[config.mk]
export PLATFORM = asap7
export DESIGN_NAME = ex_divider
export DESIGN_NICKNAME = d
export VERILOG_FILES = /design/src/rtl/ex_divider.sv
export SDC_FILE = /design/constraint.sdc
export NUM_CORES = 1
export LEC_CHECK = 0
export BUFFER_PORTS_ARGS = -buffer_cell BUFx2_ASAP7_75t_R
export CAP_MARGIN = 10
export CORE_MARGIN = 2
export CORE_UTILIZATION = 35
export CORNER = TC
export DETAILED_ROUTE_END_ITERATION = 8
export MAX_ROUTING_LAYER = M5
export SLEW_MARGIN = 15
export SYNTH_ARGS = -nofsm -noshare
export SYNTH_HDL_FRONTEND = slang
export SYNTH_SLANG_ARGS = --single-unit
[constraint.sdc]
# times in ps, capacitances in fF
create_clock -name clock -period 1168 [get_ports clock]
set_input_delay 58.4 -clock clock [delete_from_list [all_inputs] [get_ports clock]]
set_output_delay 58.4 -clock clock [all_outputs]
set_load 0.5 [all_outputs]
[src/rtl/ex_divider.sv]
// Iterative radix-2 restoring divider for RV64M DIV/DIVU/REM/REMU and the W forms.
// Divide-by-zero and signed overflow take a single-cycle fast path out of IDLE.
module ex_divider #(
  parameter int XLEN = 64
) (
  input  logic            clock,
  input  logic            reset,
  input  logic            valid_i,
  input  logic [1:0]      op_i,
  input  logic            word_i,
  input  logic [XLEN-1:0] src1_i,
  input  logic [XLEN-1:0] src2_i,
  input  logic            flush_i,
  output logic            busy_o,
  output logic            done_o,
  output logic [XLEN-1:0] result_o
);

  localparam int HALF = XLEN / 2;
  localparam int CW   = $clog2(XLEN) + 1;

  typedef enum logic [1:0] {IDLE, RUN, DONE} state_t;

  state_t          r_state;
  logic [CW-1:0]   r_cnt;
  logic [XLEN-1:0] r_rem, r_quo, r_div, r_res;
  logic            r_neg_q, r_neg_r, r_sel_rem, r_word;

  function automatic logic [XLEN-1:0] fix_w(input logic [XLEN-1:0] v, input logic w);
    return w ? {{HALF{v[HALF-1]}}, v[HALF-1:0]} : v;
  endfunction

  // Operand preparation: extend word operands, then take magnitudes for signed ops.
  logic            w_signed, w_a_neg, w_b_neg;
  logic [XLEN-1:0] w_a, w_b, w_a_mag, w_b_mag, w_min;
  assign w_signed = ~op_i[0];
  assign w_a = word_i ? (w_signed ? {{HALF{src1_i[HALF-1]}}, src1_i[HALF-1:0]}
                                  : {{HALF{1'b0}}, src1_i[HALF-1:0]}) : src1_i;
  assign w_b = word_i ? (w_signed ? {{HALF{src2_i[HALF-1]}}, src2_i[HALF-1:0]}
                                  : {{HALF{1'b0}}, src2_i[HALF-1:0]}) : src2_i;
  assign w_a_neg = w_signed & w_a[XLEN-1];
  assign w_b_neg = w_signed & w_b[XLEN-1];
  assign w_a_mag = w_a_neg ? -w_a : w_a;
  assign w_b_mag = w_b_neg ? -w_b : w_b;
  assign w_min   = word_i ? {{(HALF+1){1'b1}}, {(HALF-1){1'b0}}} : {1'b1, {(XLEN-1){1'b0}}};

  // After extension, 64-bit compares are equivalent to the 32-bit checks for word ops.
  logic            w_div0, w_ovf, w_fast;
  logic [XLEN-1:0] w_fsel, w_fres;
  assign w_div0 = (w_b == '0);
  assign w_ovf  = w_signed & (w_a == w_min) & (w_b == '1);
  assign w_fast = w_div0 | w_ovf;
  assign w_fsel = op_i[1] ? (w_div0 ? w_a : '0) : (w_div0 ? '1 : w_a);
  assign w_fres = fix_w(w_fsel, word_i);

  // One restoring step: the shifted remainder needs XLEN+1 bits before the trial subtract.
  logic [XLEN:0]   w_sh;
  logic            w_ge;
  logic [XLEN-1:0] w_sub, w_rem_nxt, w_quo_nxt, w_qs, w_rs;
  assign w_sh      = {r_rem, r_quo[XLEN-1]};
  assign w_ge      = (w_sh >= {1'b0, r_div});
  assign w_sub     = w_sh[XLEN-1:0] - r_div;
  assign w_rem_nxt = w_ge ? w_sub : w_sh[XLEN-1:0];
  assign w_quo_nxt = {r_quo[XLEN-2:0], w_ge};
  assign w_qs      = r_neg_q ? -w_quo_nxt : w_quo_nxt;
  assign w_rs      = r_neg_r ? -w_rem_nxt : w_rem_nxt;

  logic w_go;
  assign w_go     = (r_state == IDLE) & valid_i & ~flush_i & ~reset;
  assign busy_o   = ~flush_i & ~reset & ((w_go & ~w_fast) | (r_state == RUN));
  assign done_o   = ~flush_i & ~reset & ((w_go & w_fast) | (r_state == DONE));
  assign result_o = !done_o ? '0 : ((r_state == DONE) ? r_res : w_fres);

  always_ff @(posedge clock or posedge reset) begin
    if (reset) begin
      r_state   <= IDLE;
      r_cnt     <= '0;
      r_rem     <= '0;
      r_quo     <= '0;
      r_div     <= '0;
      r_res     <= '0;
      r_neg_q   <= 1'b0;
      r_neg_r   <= 1'b0;
      r_sel_rem <= 1'b0;
      r_word    <= 1'b0;
    end else if (flush_i) begin
      r_state <= IDLE;
      r_cnt   <= '0;
    end else begin
      case (r_state)
        IDLE: if (valid_i && !w_fast) begin
          r_rem     <= '0;
          r_quo     <= word_i ? {w_a_mag[HALF-1:0], {HALF{1'b0}}} : w_a_mag;
          r_div     <= w_b_mag;
          r_neg_q   <= w_a_neg ^ w_b_neg;
          r_neg_r   <= w_a_neg;
          r_sel_rem <= op_i[1];
          r_word    <= word_i;
          r_cnt     <= word_i ? CW'(HALF) : CW'(XLEN);
          r_state   <= RUN;
        end
        RUN: begin
          r_rem <= w_rem_nxt;
          r_quo <= w_quo_nxt;
          r_cnt <= r_cnt - 1'b1;
          if (r_cnt == CW'(1)) begin
            r_res   <= fix_w(r_sel_rem ? w_rs : w_qs, r_word);
            r_state <= DONE;
          end
        end
        DONE:    r_state <= IDLE;
        default: r_state <= IDLE;
      endcase
    end
  end

  a_valid_held: assert property (@(posedge clock) disable iff (reset)
    (r_state == RUN && !flush_i) |-> valid_i);

endmodule

[asap7_excerpts/config.mk]
# From asap7/config.mk (excerpt)
# A value set with ?= is a default, which the design's own settings replace.
export DONT_USE_CELLS          = *x1p*_ASAP7* *xp*_ASAP7*
export DONT_USE_CELLS          += SDF* ICG*
export IO_PLACER_H             ?= M4
export IO_PLACER_V             ?= M5
export PLACE_DENSITY ?= 0.60
export MIN_ROUTING_LAYER       ?= M2
export MIN_CLK_ROUTING_LAYER   ?= M4
export MAX_ROUTING_LAYER       ?= M7
[asap7_excerpts/tech.lef]
# From asap7/lef/asap7_tech_1x_201209.lef (excerpt)
LAYER M1
  TYPE ROUTING ;
  DIRECTION VERTICAL ;
  PITCH 0.036 ;
  WIDTH 0.018 ;
END M1
LAYER M2
  TYPE ROUTING ;
  DIRECTION HORIZONTAL ;
  WIDTH 0.018 ;
  PITCH 0.045 0.036 ;
END M2
LAYER M3
  TYPE ROUTING ;
  DIRECTION VERTICAL ;
  PITCH 0.036 ;
  WIDTH 0.018 ;
END M3
LAYER M4
  TYPE ROUTING ;
  DIRECTION HORIZONTAL ;
  PITCH 0.048 ;
  WIDTH 0.024 ;
END M4
LAYER M5
  TYPE ROUTING ;
  DIRECTION VERTICAL ;
  PITCH 0.048 ;
  WIDTH 0.024 ;
END M5
LAYER M6
  TYPE ROUTING ;
  DIRECTION HORIZONTAL ;
  PITCH 0.064 ;
  WIDTH 0.032 ;
END M6
LAYER M7
  TYPE ROUTING ;
  DIRECTION VERTICAL ;
  PITCH 0.064 ;
  WIDTH 0.032 ;
  TYPE ROUTING ;
  DIRECTION VERTICAL ;
END M7
# From asap7/lef/asap7sc7p5t_28_R_1x_220121a.lef (excerpt)
SITE asap7sc7p5t
  CLASS CORE ;
  SIZE 0.054 BY 0.270 ;
END asap7sc7p5t
[asap7_excerpts/setRC.tcl]
# From asap7/setRC.tcl (excerpt)
# kohm/um and fF/um, for estimates until the routed wires are extracted.
set_layer_rc -layer M2 -resistance 4.62311E-02 -capacitance 1.84542E-01
set_layer_rc -layer M3 -resistance 3.63251E-02 -capacitance 1.53955E-01
set_layer_rc -layer M4 -resistance 2.03083E-02 -capacitance 1.89434E-01
set_layer_rc -layer M5 -resistance 1.93005E-02 -capacitance 1.71593E-01
set_layer_rc -layer M6 -resistance 1.18619E-02 -capacitance 1.76146E-01
set_layer_rc -layer M7 -resistance 1.25311E-02 -capacitance 1.47030E-01
set_wire_rc -signal -resistance 3.23151E-02 -capacitance 1.73323E-01
set_wire_rc -clock -resistance 5.13971E-02 -capacitance 1.44549E-01
[asap7_excerpts/cells.lib]
/* Excerpt of the cell library that the flow read, with its values unchanged. It holds, for a
   selection of cell families, the type with the most total area after synthesis of run 1. It also
   covers part of the worst setup path after synthesis of run 1. Some of that path's arcs have their
   delay table, with only the index points near the path's slews and loads. Where several tables fit
   an arc's edges, the slowest sets its delay; tables that set no delay on this path are left out.
   Further tables are examples, with their first few index points only. All files have the units and
   conditions of the first. Other cells, attributes and tables are omitted. */
/* asap7/lib/NLDM/asap7sc7p5t_AO_RVT_TT_nldm_211120.lib.gz */
library (asap7sc7p5t_AO_RVT_TT_nldm_211120) {
  delay_model : table_lookup;
  capacitive_load_unit (1,ff);
  leakage_power_unit : "1pW";
  time_unit : "1ps";
  voltage_unit : "1V";
  input_threshold_pct_fall : 50;
  input_threshold_pct_rise : 50;
  nom_temperature : 25;
  nom_voltage : 0.7;
  output_threshold_pct_fall : 50;
  output_threshold_pct_rise : 50;
  slew_lower_threshold_pct_fall : 10;
  slew_lower_threshold_pct_rise : 10;
  slew_upper_threshold_pct_fall : 90;
  slew_upper_threshold_pct_rise : 90;
  operating_conditions (PVT_0P7V_25C) {
    process : 1;
    temperature : 25;
    voltage : 0.7;
  }
  cell (AO21x1_ASAP7_75t_R) {
    area : 0.08748;
    leakage_power () {
      value : 121.333;
    }
    pin (Y) {
      direction : output;
      function : "(A1 * A2) + (B)";
      max_capacitance : 46.08;
    }
    pin (A1) {
      direction : input;
      capacitance : 0.556025;
    }
    pin (A2) {
      direction : input;
      capacitance : 0.57002;
    }
    pin (B) {
      direction : input;
      capacitance : 0.570737;
    }
  }
}
/* asap7/lib/NLDM/asap7sc7p5t_INVBUF_RVT_TT_nldm_220122.lib.gz */
library (asap7sc7p5t_INVBUF_RVT_TT_nldm_211120) {
  lu_table_template (delay_template_7x7_x1) {
    variable_1 : input_net_transition;
    variable_2 : total_output_net_capacitance;
  }
  cell (INVx1_ASAP7_75t_R) {
    area : 0.04374;
    pin (Y) {
      direction : output;
      function : "!A";
      max_capacitance : 46.08;
      timing () {
        related_pin : "A";
        timing_sense : negative_unate;
        timing_type : combinational;
        cell_fall (delay_template_7x7_x1) {
          index_1 ("5, 10");
          index_2 ("11.52, 23.04, 46.08");
          values ( \
            "41.1426, 78.379, 153.031", \
            "42.761, 80.0613, 154.617" \
          );
        }
      }
    }
    pin (A) {
      direction : input;
      capacitance : 0.619928;
    }
  }
}
/* asap7/lib/NLDM/asap7sc7p5t_OA_RVT_TT_nldm_211120.lib.gz */
library (asap7sc7p5t_OA_RVT_TT_nldm_211120) {
  lu_table_template (delay_template_7x7_x1) {
    variable_1 : input_net_transition;
    variable_2 : total_output_net_capacitance;
  }
  cell (OA211x2_ASAP7_75t_R) {
    area : 0.11664;
    pin (Y) {
      direction : output;
      function : "(A1 * B * C) + (A2 * B * C)";
      max_capacitance : 92.16;
      timing () {
        related_pin : "C";
        timing_sense : positive_unate;
        timing_type : combinational;
        when : "(A1 * A2 * B)";
        cell_fall (delay_template_7x7_x1) {
          index_1 ("80, 160, 320");
          index_2 ("1.44, 2.88, 5.76");
          values ( \
            "64.0913, 68.2256, 74.6866", \
            "86.499, 91.0953, 98.195", \
            "118.42, 123.889, 131.769" \
          );
        }
      }
    }
    pin (A1) {
      direction : input;
      capacitance : 0.488092;
    }
    pin (A2) {
      direction : input;
      capacitance : 0.516908;
    }
    pin (B) {
      direction : input;
      capacitance : 0.393812;
    }
    pin (C) {
      direction : input;
      capacitance : 0.404454;
    }
  }
  cell (OA21x2_ASAP7_75t_R) {
    area : 0.10206;
    leakage_power () {
      value : 177.822;
    }
    pin (Y) {
      direction : output;
      function : "(A1 * B) + (A2 * B)";
      max_capacitance : 92.16;
    }
    pin (A1) {
      direction : input;
      capacitance : 0.554684;
    }
    pin (A2) {
      direction : input;
      capacitance : 0.584891;
    }
    pin (B) {
      direction : input;
      capacitance : 0.572654;
    }
  }
}
/* asap7/lib/NLDM/asap7sc7p5t_SEQ_RVT_TT_nldm_220123.lib */
library (asap7sc7p5t_SEQ_RVT_TT_nldm_220123) {
  power_lut_template (passive_power_template_7x1) {
    variable_1 : input_transition_time;
  }
  cell (DFFASRHQNx1_ASAP7_75t_R) {
    area : 0.37908;
    leakage_power () {
      value : 288.555;
    }
    pin (QN) {
      direction : output;
      function : "IQN";
      max_capacitance : 46.08;
    }
    pin (CLK) {
      direction : input;
      capacitance : 0.462899;
      internal_power () {
        when : "(!D * !RESETN * !SETN * !QN)";
        rise_power (passive_power_template_7x1) {
          index_1 ("5, 10, 20");
          values ( \
            "0.267014, 0.264108, 0.259228" \
          );
        }
      }
    }
    pin (D) {
      direction : input;
      capacitance : 0.561679;
    }
    pin (RESETN) {
      direction : input;
      capacitance : 0.73979;
    }
    pin (SETN) {
      direction : input;
      capacitance : 1.07945;
    }
    ff (IQN,IQNN) {
      clear : "!SETN";
      clocked_on : "CLK";
      next_state : "!D";
      preset : "!RESETN";
    }
  }
}
/* asap7/lib/NLDM/asap7sc7p5t_SIMPLE_RVT_TT_nldm_211120.lib.gz */
library (asap7sc7p5t_SIMPLE_RVT_TT_nldm_211120) {
  cell (AND2x2_ASAP7_75t_R) {
    area : 0.08748;
    leakage_power () {
      value : 149.786;
    }
    pin (Y) {
      direction : output;
      function : "(A * B)";
      max_capacitance : 92.16;
    }
    pin (A) {
      direction : input;
      capacitance : 0.483326;
    }
    pin (B) {
      direction : input;
      capacitance : 0.526322;
    }
  }
  cell (XNOR2x2_ASAP7_75t_R) {
    area : 0.16038;
    leakage_power () {
      value : 236.537;
    }
    pin (Y) {
      direction : output;
      function : "(A * B) + (!A * !B)";
      max_capacitance : 92.16;
    }
    pin (A) {
      direction : input;
      capacitance : 0.972655;
    }
    pin (B) {
      direction : input;
      capacitance : 0.940348;
    }
  }
}
; ---- Word level (Yosys, flattened, before mapping)
; Cells that the tools add are included.
[totals]
input_bits = 135
word_cells = 87
ff_bits = 269
[classes]
n_mux = 31
eq_ne = 8
n_addsub = 6
bitwise = 20
n_lt_le_gt_ge = 1
n_reduce_logical = 11
[op_table]
columns = cell, n
row1 = 64-bit 2-to-1 mux, 20
row2 = 64-bit negator, 4
row3 = 64-bit case mux with 2 select lines, 2
row4 = 65-bit by 64-bit >= comparator with 1-bit output, 1
row5 = 64-bit equality test, 1
row6 = 64-bit equality test (second input constant), 1
row7 = 64-bit zero test, 1
row8 = 64-bit subtractor, 1
row9 = 63-bit 2-to-1 mux, 1
row10 = 7-bit 2-to-1 mux, 3
row11 = 7-bit case mux with 2 select lines, 1
row12 = 1-bit bitwise AND, 12
row13 = 3-bit AND reduction, 3
row14 = 7-bit by 1-bit equality test with 1-bit output (second input constant), 1
row15 = 7-bit by 1-bit subtractor with 7-bit output (second input constant), 1
row16 = 2-bit 2-to-1 mux, 3
row17 = 3-bit by 2-bit != test with 1-bit output (second input constant), 2
row18 = 1-bit inverter, 4
row19 = 2-bit case mux with 2 select lines, 1
row20 = 2-bit AND reduction, 2
row21 = 1-bit bitwise OR, 3
row22 = 3-bit nonzero test, 1
row23 = 2-bit by 1-bit equality test with 1-bit output (second input constant), 1
row24 = 2-bit equality test (second input constant), 1
row25 = 6 further kinds, 6

; ---- Logic depth before layout (Yosys ltp)
; Gate-level depths: netlist of run 1.
[logic_depth]
depth_word = 11
mapped_depth = 20

; ---- Worst setup path before layout of run 1
; No wires, ideal clock.
[synth_path]
kind = in2out
startpoint = input port reset
endpoint = output port busy_o
path_buffers = 0
required_time_ps = 1109.6
stages = 2
setup_slack_ps = 93.4
arrival_time_ps = 1016.2
path_cell_list = INVx1 -> OA211x2
[synth_between]
elab_chain_cells = 5
elab_cells_between_ends = 6
classes_between = bitwise (6)
[synth_rtl]
columns = element, line_no
row1 = start: declaration, 7  ; input logic reset,
row2 = 1-bit inverter *, "69, 70"
row3 = 1-bit bitwise AND, 69  ; assign w_go = (r_state == IDLE) & valid_i & ~flush_i & ~reset;
row4 = 1-bit bitwise AND, 70  ; assign busy_o = ~flush_i & ~reset & ((w_go & ~w_fast) | (r_state == RUN));
row5 = 1-bit bitwise OR, 70
row6 = 1-bit bitwise AND *, 70
row7 = end: declaration, 14  ; output logic busy_o,
; Mark *: on every way between the ends. The rest lies on a longest branch, timed or not.

; ---- Worst setup path after layout of run 1
[layout_path]
startpoint = input port src2_i[1]
endpoint = output port result_o[28]
[layout_between]
elab_chain_cells = 9
elab_cells_between_ends = 15
classes_between = eq/ne (1) / mux (8) / bitwise (5) / reduce/logical (1)
[layout_rtl]
columns = element, line_no
row1 = start: declaration, 12  ; input logic [XLEN-1:0] src2_i,
row2 = 64-bit 2-to-1 mux, 39  ; assign w_b = word_i ? (w_signed ? {{HALF{src2_i[HALF-1]}}, src2_i[HALF-1:0]}
row3 = 64-bit 2-to-1 mux *, 39
row4 = 64-bit equality test, 51  ; assign w_ovf = w_signed & (w_a == w_min) & (w_b == '1);
row5 = 1-bit bitwise AND, 51
row6 = 1-bit bitwise OR, 52  ; assign w_fast = w_div0 | w_ovf;
row7 = 1-bit bitwise AND, 71  ; assign done_o = ~flush_i & ~reset & ((w_go & w_fast) | (r_state == DONE));
row8 = 1-bit bitwise OR, 71
row9 = 1-bit bitwise AND, 71
row10 = 64-bit 2-to-1 mux *, 72  ; assign result_o = !done_o ? '0 : ((r_state == DONE) ? r_res : w_fres);
row11 = end: declaration, 16  ; output logic [XLEN-1:0] result_o
; Marked as above.

; ---- Use of the excerpt's cells after synthesis of run 1
[synth_cells_by_type]
columns = lib_cell, n, total_area_um2
row1 = DFFASRHQNx1, 269, 101.973
row2 = XNOR2x2, 262, 42.020
row3 = AO21x1, 329, 28.781
row4 = OA21x2, 264, 26.944
row5 = OA211x2, 208, 24.261
row6 = AND2x2, 267, 23.357
row7 = INVx1, 169, 7.392
row8 = types not in the excerpt (34), 1822, 195.722
row9 = total, 3590, 450.449

; ---- Cell delays on the worst setup path before layout of run 1
; No wires, ideal clock.
[synth_path_start]
kind = in2out
input_arrival_ps = 58.4
[synth_path_arcs]
columns = lib_cell, pins, edges, input_transition_ps, load_cap_fF, cell_delay_ps, out_arrival_ps
row1 = INVx1, A to Y, rise to fall, 0.0, 198.74, 646.7, 705.1
row2 = OA211x2, C to Y, fall to fall, 1321.6, 0.50, 311.1, 1016.2
[synth_capture]
arrival_time_ps = 1016.2
required_time_ps = 1109.6
setup_slack_ps = 93.4

==> results of run 1 <==
==> per-stage QoR <==
step                      std cells  area, um2  total power, uW  hold WS (ps)
after CTS                      4219      481.3             2858         6.352
after detailed placement       4179      472.2             2595         58.68
after floorplan                3858      462.2             2274         56.78
final                          4222      482.4             2890         10.56
after global placement         4179      472.2             2588         58.72
after global routing           4222      482.4             2967         5.868
==> metal layers <==
metal,vias to the layer above,wire length [um]
M2,22390,5801
M4,244,1879
M7,-,0
M1,13410,-
M6,0,0
M5,0,384
M3,2744,7504
==> kinds of logic (layout without fill, tap and decap cells) <==
| group | after synthesis | after routing | share of synthesized area [%] |
|---|---|---|---|
| AOI/OAI and AO/OA | 1264 | 1264 | 32.24 |
| xor gates and xnor gates | 338 | 338 | 12.03 |
| DFF | 269 | 269 | 22.64 |
| other | 1 | 269 | 0.009710 |
| adders and majority gates | 87 | 87 | 2.551 |
| buffers and inverters | 410 | 443 | 5.577 |
| and+or+nand+nor | 1221 | 1221 | 24.95 |
==> layout by cell type (no fill, tap or decap), drive strengths merged, types with 8 or more instances in the layout <==
master     count
TIEHI        269
OA211        208
AND3         152
AO21         329
NAND3         15
XNOR2        262
OR4           57
NOR2          61
AO31          11
BUF          267
AO22          33
AND4          97
OA21         264
OA22           8
OAI22         64
OAI21         54
XOR2          76
MAJ           86
NAND2        258
AO32          34
OR5           18
INV          175
OR2          133
AND2         267
DFFASRHQN    269
AOI211        25
OR3          113
AND5          44
AOI221        34
AO221         45
AOI21        134
==> flip-flops by register name (all words and copies together) (netlist names), 2 cells and up <==
register,flops
r_div,64
r_cnt,7
r_state,2
r_quo,64
r_rem,64
r_res,64
==> tightest hold or removal path, delay by kind of cell <==
kind / cells / cell delay (ps)
buf+inv: 4 / 81
==> cells in the mapped netlist, types with 2 or more instances <==
cell type	instances	share of area [%]
INVx1	169	1.6
NOR3x1	6	0.21
OA22x2	8	0.26
OA211x2	208	5.4
AOI221x1	34	1.5
NAND2x1	258	5.0
MAJx2	86	2.5
AOI211x1	25	0.97
AND4x1	97	2.2
XOR2x2	76	2.7
AND3x1	152	3.0
OR5x1	18	0.47
AND5x1	44	1.1
DFFASRHQNx1	269	23
AOI22x1	6	0.19
AO222x2	2	0.078
NOR2x1	61	1.2
AO31x2	11	0.57
AOI21x1	134	3.5
OR2x2	133	2.6
NAND3x1	15	0.53
AO22x1	33	0.96
OAI21x1	54	1.4
OA21x2	264	6.0
AO21x1	329	6.4
XNOR2x2	262	9.3
AND2x2	267	5.2
AO32x1	34	0.88
AO221x1	45	1.5
OR3x1	113	2.2
OA31x2	7	0.34
OAI22x1	64	2.1
OR4x1	57	1.3
BUFx2	228	3.7
AO211x2	4	0.21
BUFx3	12	0.23
==> power groups by stage <==
stage / registers [uW] / logic [uW] / clock network, uW
floorplan: 481 / 1790 / 0
global placement: 528 / 2060 / 0
detailed placement: 529 / 2070 / 0
CTS: 524 / 2070 / 263
global route: 531 / 2160 / 273
finish: 525 / 2100 / 264
==> layout make-up <==
type | instances | share of cell area [%]
Clock buffer | 29 | 1.614
Sequential cell | 269 | 21.14
Multi-Input combinational cell | 2910 | 67.02
Tap cell | 331 | 2.001
Tie cell | 269 | 2.439
Inverter | 170 | 1.569
Timing Repair Buffer | 238 | 4.023
Clock inverter | 6 | 0.1995
==> worst paths after layout <==
path | from | endpoint | slack [ps]
max in group asynchronous | reset | r_div[56] | 842
hold / removal | reset | r_quo[63] | 11
hold reg to reg | r_res[18] | r_res[18] | 59
min in group clock | src2_i[0] | r_div[1] | 11
setup reg to reg | r_div[43] | r_res[57] | 225
setup / recovery | src2_i[1] | result_o[28] | 181
==> impl_results.md, run 1 <==
* Number of diodes at 0
* M4 usage at 3.500%
* Critical path startpoint category: primary input
* Critical-path top delay cell: INVx2
* First-pass GRT wire length at 21.78 mm
* R2R depth at 18
* Ys async rst share at 100.0%
* Worst setup margin at 180.9 ps
* Sw power at 1362 uW
* Leak Pwr at 0.3906 uW
* Starting Density at 35.30%
* Die area at 0.001590 mm2
* Layout Area Growth over Synthesis at 7.098%
* Avg Cell Area, Syn at 0.1255 um2
* Clock Latency Late Sink at 100 ps
* DR WL/cell at 3.688 um
* Chip Width at 39.87 um
* RSZ-0062 raised after global routing: false
* # hold bufs at CTS at 5
* Clk pwr share at 9.2%
* Worst path depth at 19
* Synth warnings at 1
* Worst Setup End Kind: output pin
* Worst min path class: in2async
* Vias/cell at 9.187
* Synth Flop Type: DFFASRHQNx1
* Bufs on Longest Clock Path at 3
* CP peak stage delay at 91 ps
* GR Layer Usage M3 at 22.71%
* GRT Max-Usage Layer: M2
* Combinational power share at 72.7%
* Final Util at 37.81%
* Fmax achieved at 1013 MHz
* Crit-path cells: BUFx2, BUFx2, OR5x1, OR4x1, OR5x1, OR3x1, OR5x1, OR4x1, OR3x1, OR3x1, OR4x1, NOR2x1, AO21x1, INVx1, OA21x2, OR2x2, INVx2, OA211x2, BUFx2
* Drt drc at 0
* Die height at 39.87 um
* Root Driver: BUFx8
* Post-CTS Setup Bufs at 0
* Post-synth cell types at 41
* WP buf/inv at 5
* Final worst path period need at 987.1 ps
* Seq/Total Area, Yosys at 22.64%
* Placed wire-length estimate at 12.19 mm
* Largest net degree at the start of global routing at 107
* Synthesized flop and latch total at 269
* Fin crit share at 84.51%
* Setup TNS at 0 ps
* GR Util M2 at 26.62%
* CTS tree: done
* H-tree levels at 1
* Vias in the first global route at 32070
* Multi-input gate area at 323.3 um2
* Final setup fails at 0
* Mapped cell area at 450.4 um2
* Critical Path RT at 1110 ps
* Slew HR at 12.36%
* Pre-CTS WS at 212.8 ps
* Worst Skew at 13.08 ps
* Crit Path Max Fanout at 33
* Worst Path Arrival at 929 ps
* Fill cells at 6399
* Reg area at 102.0 um2
* Actual slew at the worst max-slew pin at 280.5 ps
* IO Port Bufs at 200
* Total track usage at 14.63%
* Status: finished, final reports clean
* Top Family by Delay on Critical Path: simple AND/OR/NAND/NOR gates
* Power Dens Cells at 5990 mW/mm2
* RePlAce Congestion at 0.7260
* Initial DRC Count at 1068
* Worst setup path class: in2out
* Vias post-DR at 38790
* Total of max-cap violations at 0
* Routed WL at 15.57 mm
* Sequential power share at 18.2%
* Post-DRT Antenna Nets at 0
* Slew Limit Fails at 0
* Number of gates resized after CTS at 0
* CTS sink cnt at 269
* Ports at 201
* Peak VDD IR at 0.003125 V
* Clock Pin Slew Worst Setup and Hold Paths at 18 ps
* Sw frac at 47.15%
* Layout Nets at 4014
* Pint at 1527 uW
* Cts bufs inserted at 20
* Proportion of layout cells with a drive suffix above 1 at 41.33%
* Fin. Hold Viols at 0
* Drt pass-1 iters at 4
* Core box area at 0.001276 mm2
* Total grt overflow at 0
* Standard-cell row count at 132
* Cells after Synth at 3590
Power figures use the tool's default switching activity.
==> inputs of run 2 (changes only) <==
- ABC_AREA: default -> 1
- clock period: 1168 -> 980 ps (I/O delays scaled with it)
==> run 2 against run 1 <==
Against the previous run: combinational power increased by 100%; first-iteration DRC count decreased by 12%; sequential power increased by 24%; non-clock buffer count increased by 40; utilization decreased by 0.16 points; critical endpoint is now r_res[34]; clock-buffer cell count decreased by 5; largest power group unchanged; cell area increased by 16%; area after synthesis increased by 16%; power increased by 77%; largest cell class unchanged; clock skew decreased by 0.14 ps; clock power increased by 7.6%.
==> impl_results.md, run 2 <==
* Status: finished, final reports clean
* Synth warnings at 1
* Core box area at 0.001480 mm2
* WL M2 at 6.340 mm
* Critical Path RT at 1046 ps
* Bufs on Longest Clock Path at 3
* Synth cell count leaders: NOR2x1, NAND2x1, INVx1
* Worst Skew at 12.94 ps
* Total of max-cap violations at 0
* End of the critical path: r_res[34]
* Synth Flop Type: DFFASRHQNx1
* Post-CTS Setup Bufs at 0
* Die height at 42.69 um
* Standard-cell row count at 142
* CTS sink cnt at 269
* Fin crit share at 84.79%
* Reg2reg end: r_res[34]
* Ports at 201
* Placed wire-length estimate at 13.95 mm
* Vias in the first global route at 36660
* Post-synth top area cell: DFFASRHQNx1
* Worst Setup End Kind: flip-flop
* Setup TNS at 0 ps
* Commonest non-fill, non-tap cell in the layout: NOR2x1
* Post-DRT Antenna Nets at 0
* Cts bufs inserted at 19
* Avg Cell Area, Syn at 0.1129 um2
* Drt pass-1 iters at 4
* Ys async rst share at 100.0%
* Hold_sp: src1_i[52]
* Drt drc at 0
* Worst Path Arrival at 897 ps
* H-tree levels at 1
* Fin. Hold Viols at 0
* Top-count cell post-synth: NOR2x1
* Synth area leaders: DFFASRHQNx1, NOR2x1, OAI21x1
* Power Dens Cells at 9201 mW/mm2
* CTS tree: done
* Worst setup path class: reg2reg
* Seq/Total Area, Yosys at 19.46%
* Vias/cell at 8.027
* Fill cells at 7622
* M4 WL at 1.573 mm
* Fmax achieved at 1203 MHz
* Hold Crit Depth at 4
* Mapped cell area at 524.0 um2
* M3 Wirelength at 8.276 mm
* Crit Path Max Fanout at 46
* Total track usage at 13.91%
* Clock Latency Late Sink at 96 ps
* Worst min path class: in2reg
* RePlAce Congestion at 0.7330
* Slew HR at 11.48%
* Synth top area share at 19.46%
* Final setup fails at 0
* R2R setup slack at 149 ps
* Total grt overflow at 0
* Routed WL at 16.78 mm
* Number of diodes at 0
* Root Driver: BUFx8
* Synthesized flop and latch total at 269
* Leak Pwr at 0.4178 uW
* Worst Setup SP: r_rem[21]
* Chip Width at 42.69 um
* Number of gates resized after CTS at 0
* Critical path startpoint category: flip-flop
* Total power draw at 5128 uW
* CP peak stage delay at 96 ps
* Layout Area Growth over Synthesis at 6.355%
* Die area at 0.001823 mm2
* Post-synth cell types at 45
* First-pass GRT wire length at 23.67 mm
* Critical-path top delay cell: DFFASRHQNx1
* Cells after Synth at 4641
* Vias post-DR at 42880
* Proportion of layout cells with a drive suffix above 1 at 20.38%
* Initial DRC Count at 935
* Commonest cells after routing, fill and taps aside: NOR2x1, NAND2x1, INVx1
* Layout Nets at 5110
* Clock Pin Slew Worst Setup and Hold Paths at 19 ps
* Peak VDD IR at 0.003744 V
* Final worst path period need at 830.9 ps
* Largest net degree at the start of global routing at 117
* Worst reg2reg startpoint: r_rem[21]
* RSZ-0062 raised after global routing: false
* Actual slew at the worst max-slew pin at 283.3 ps
* R2R depth at 25
* DR WL/cell at 3.142 um
* Starting Density at 35.40%
* # hold bufs at CTS at 18
* IO Port Bufs at 200
* Slew Limit Fails at 0
## run 2: cell types whose count changed in the layout (fill, tap and decap cells not counted), sizes merged, moves of 194 or more
cell,previous run,this run
NOR2,61,744
OA211,208,2
INV,175,567
OAI21,54,463
NAND2,258,628
AOI21,134,328
## run 2: final cells by class
class | count | area [um2] | share of cell area (%)
tie cells | 269 | 11.77 | 2.111
inverters | 560 | 25.12 | 4.507
well taps | 356 | 10.38 | 1.863
clock buffers | 24 | 6.590 | 1.182
multi-input cells | 3577 | 377.9 | 67.81
flip-flops and latches | 269 | 102.0 | 18.30
repair buffers | 278 | 22.19 | 3.982
clock inverters | 9 | 1.385 | 0.2485
## run 2: worst max-delay path: cells and delay by family (launching register included)
| kind | cells | cell delay [ps] |
|---|---|---|
| and+or+nand+nor | 12 | 299 |
| xor gates and xnor gates | 2 | 61 |
| AOI/OAI and AO/OA | 6 | 151 |
| DFF | 1 | 96 |
| buffers and inverters | 5 | 125 |
## run 2: power by group
group,leakage (uW),internal [uW],switching [uW]
clock network,0.0115,147,136
registers,0.0440,467,186
logic,0.362,1450,2740
## run 2: metal layers
layer | part of all wire, % | vias up | GRT usage, %
M1 | - | 15580 | -
M6 | 0 | 0 | -
M2 | 38 | 24400 | 24.98
M7 | 0 | - | -
M5 | 3.5 | 0 | 2.398
M4 | 9.4 | 271 | 2.011
M3 | 49 | 2639 | 22.31
## run 2: worst min-delay path by stage
stage | end | slack [ps]
6_report | r_quo[52] | 7
5_1_grt | r_quo[52] | 2
4_1_cts | r_div[24] | 0.3
3_5_place_dp | r_res[30] | 61
3_3_place_gp | r_cnt[3] | 60
2_1_floorplan | r_res[0] | 57
## run 2: cells by family after synthesis
kind of cell,share of synthesized area (%)
AO/OA/AOI/OAI,30.22
adder cells (fa/ha/maj),0.8903
buffers and inverters,8.414
flip-flops,19.46
other,0.008347
XOR/XNOR,8.102
AND/OR/NAND/NOR,32.91
## run 2: through the flow
stage | util, % | cells | area [um2] | hold WS, ps | worst slack [ps]
global route | 37.65 | 5342 | 557.3 | 2.234 | 129.9
detailed placement | 37.02 | 5291 | 548.0 | 60.82 | 182.3
global placement | 37.02 | 5291 | 548.0 | 60.45 | 197.5
floorplan | - | 4909 | 535.8 | 56.71 | 266.9
CTS | 37.65 | 5342 | 557.3 | 0.3328 | 186.4
finish | 37.65 | 5342 | 557.3 | 6.959 | 149.1
==> inputs of run 3 (changes only) <==
- ABC_AREA: 1 -> 0
- clock period: 980 -> 810 ps (I/O delays scaled with it)
==> run 3 against run 2 <==
Against the previous run: the run now ends with negative setup slack unresolved; worst hold slack better by 1.4 ps; sequential share of layout area rose by 2.5 points; global-route usage is 0.89 points higher; power shrank 18%; setup slack lost 150 ps; highest routed layer unchanged.
==> impl_results.md, run 3 (synthesis results as in run 1) <==
* Layout Area Growth over Synthesis at 9.040%
* Commonest cells after routing, fill and taps aside: AO21x1, DFFASRHQNx1, TIEHIx1
* Largest net degree at the start of global routing at 153
* H-tree levels at 1
* Combinational power share at 74.2%
* Worst Setup End Kind: flip-flop
* Worst setup path class: reg2reg
* Clock Latency Late Sink at 100 ps
* Worst min path class: in2reg
* Die height at 39.87 um
* Initial DRC Count at 1147
* Total grt overflow at 0
* Standard-cell row count at 132
* Total power draw at 4219 uW
* Bufs on Longest Clock Path at 3
* Sequential power share at 17.3%
* Number of diodes at 0
* Critical path startpoint category: flip-flop
* Status: finished, violations left
* RSZ-0062 raised after global routing: true
* CTS tree: done
* DR WL/cell at 3.656 um
* Worst Setup SP: r_rem[41]
* Clk pwr share at 8.5%
* Post-DRT Antenna Nets at 0
* Worst Skew at 11.03 ps
* Hold path endpoint: r_div[0]
* Sw frac at 47.24%
* First-pass GRT wire length at 21.88 mm
* RePlAce Congestion at 0.7371
* Vias in the first global route at 32480
* Hold Crit Depth at 4
* Pint at 2226 uW
* CTS sink cnt at 269
* Ports at 201
* R2R depth at 16
* Instance area at placement at 478.9 um2
* Fill cells at 6531
* Reg2reg end: r_res[61]
* Die area at 0.001590 mm2
* Slew Limit Fails at 0
* Setup TNS at -2.816 ps
* Slew HR at 25.02%
* Sw power at 1993 uW
* Final worst path period need at 812.8 ps
* R2R setup slack at -3 ps
* Total track usage at 14.80%
* Design Area, Final at 491.2 um2
* IO Port Bufs at 200
* Drt pass-1 iters at 4
* M4 WL at 2.037 mm
* Leak Pwr at 0.4042 uW
* Total of max-cap violations at 0
* Fin. Hold Viols at 0
* Commonest non-fill, non-tap cell in the layout: AO21x1
* Routed WL at 15.80 mm
* Crit Path Max Fanout at 12
* Actual slew at the worst max-slew pin at 239.9 ps
* Power Dens Cells at 8590 mW/mm2
* WL M2 at 5.724 mm
* Worst reg2reg startpoint: r_rem[41]
* Hold Worst Slack at 8.326 ps
* Worst Path Arrival at 893 ps
* Starting Density at 35.30%
* Proportion of layout cells with a drive suffix above 1 at 42.81%
* Final setup fails at 1
* Peak VDD IR at 0.004984 V
* Cts bufs inserted at 20
* Vias post-DR at 39380
* Core box area at 0.001276 mm2
* Final Util at 38.49%
* M3 Wirelength at 7.510 mm
* Drt drc at 0
* Root Driver: BUFx8
* Vias/cell at 9.110
* Fmax achieved at 1230 MHz
* Layout Nets at 4116
* Worst setup margin at -2.816 ps
* Hold_sp: src2_i[0]
* Fin crit share at 100.3%
* Clock Pin Slew Worst Setup and Hold Paths at 18 ps
* Critical Path RT at 890 ps
* Chip Width at 39.87 um
* Failing checks: negative setup slack
* Placed wire-length estimate at 12.63 mm
-- run 3: through the flow --
step | cells | setup WS, ps
2_1_floorplan | 3858 | 92.06
3_3_place_gp | 4249 | 0.1684
3_5_place_dp | 4249 | -6.765
4_1_cts | 4317 | 7.122
5_1_grt | 4323 | -1.424
6_report | 4323 | -2.816
-- run 3: layer usage --
metal	GRT usage (%)	up-vias	part of all wire, %
M4	3.994	280	13
M3	22.70	3007	48
M7	-	-	0
M2	26.32	22480	36
M6	-	0	0
M5	2.404	0	3.4
M1	-	13610	-
-- run 3: critical path, cell delays in order (launching register included) --
cell and delay (ps):
DFFASRHQNx1 78, XNOR2x2 50, AND4x1 50, AND4x1 42
AND3x1 34, AND3x1 37, AO21x1 28, AOI211x1 33
NAND2x1 87, AO21x1 48, AND4x1 51, AND5x1 65
AND3x1 51, OA211x2 39, AO21x1 28, AND3x1 29
OA31x2 27
-- run 3: area by class of cell --
cell class / instances / area (um2) / area share [%]
Tie cell: 269 / 11.77 / 2.396
Clock inverter: 8 / 1.502 / 0.3057
Inverter: 170 / 7.640 / 1.555
Multi-Input combinational cell: 2910 / 323.3 / 65.82
Clock buffer: 26 / 6.911 / 1.407
Sequential cell: 269 / 102.0 / 20.76
Tap cell: 331 / 9.652 / 1.965
Timing Repair Buffer: 340 / 28.42 / 5.785
-- run 3: power by group through the flow --
stage	clock network (uW)	registers, uW	logic (uW)
2_1_floorplan	0	691	2580
3_3_place_gp	0	736	3060
3_5_place_dp	0	736	3070
4_1_cts	358	728	3080
5_1_grt	371	739	3220
6_report	358	731	3130
-- run 3: worst max path at each step --
stage,depth (start not counted),slack [ps],to
3_3_place_gp,18,0.2,r_quo[58]
5_1_grt,16,-1,r_res[61]
4_1_cts,18,7,result_o[20]
2_1_floorplan,18,92,result_o[23]
3_5_place_dp,18,-7,r_quo[58]
6_report,16,-3,r_res[61]
-- run 3: repair_timing --
item / in CTS / in global routing
setup buffers: 0 / 2
hold buffers: 34 / 1
hold endpoints to repair: 107 / 12
setup endpoints to repair: 0 / 63
resized for setup: 0 / 3
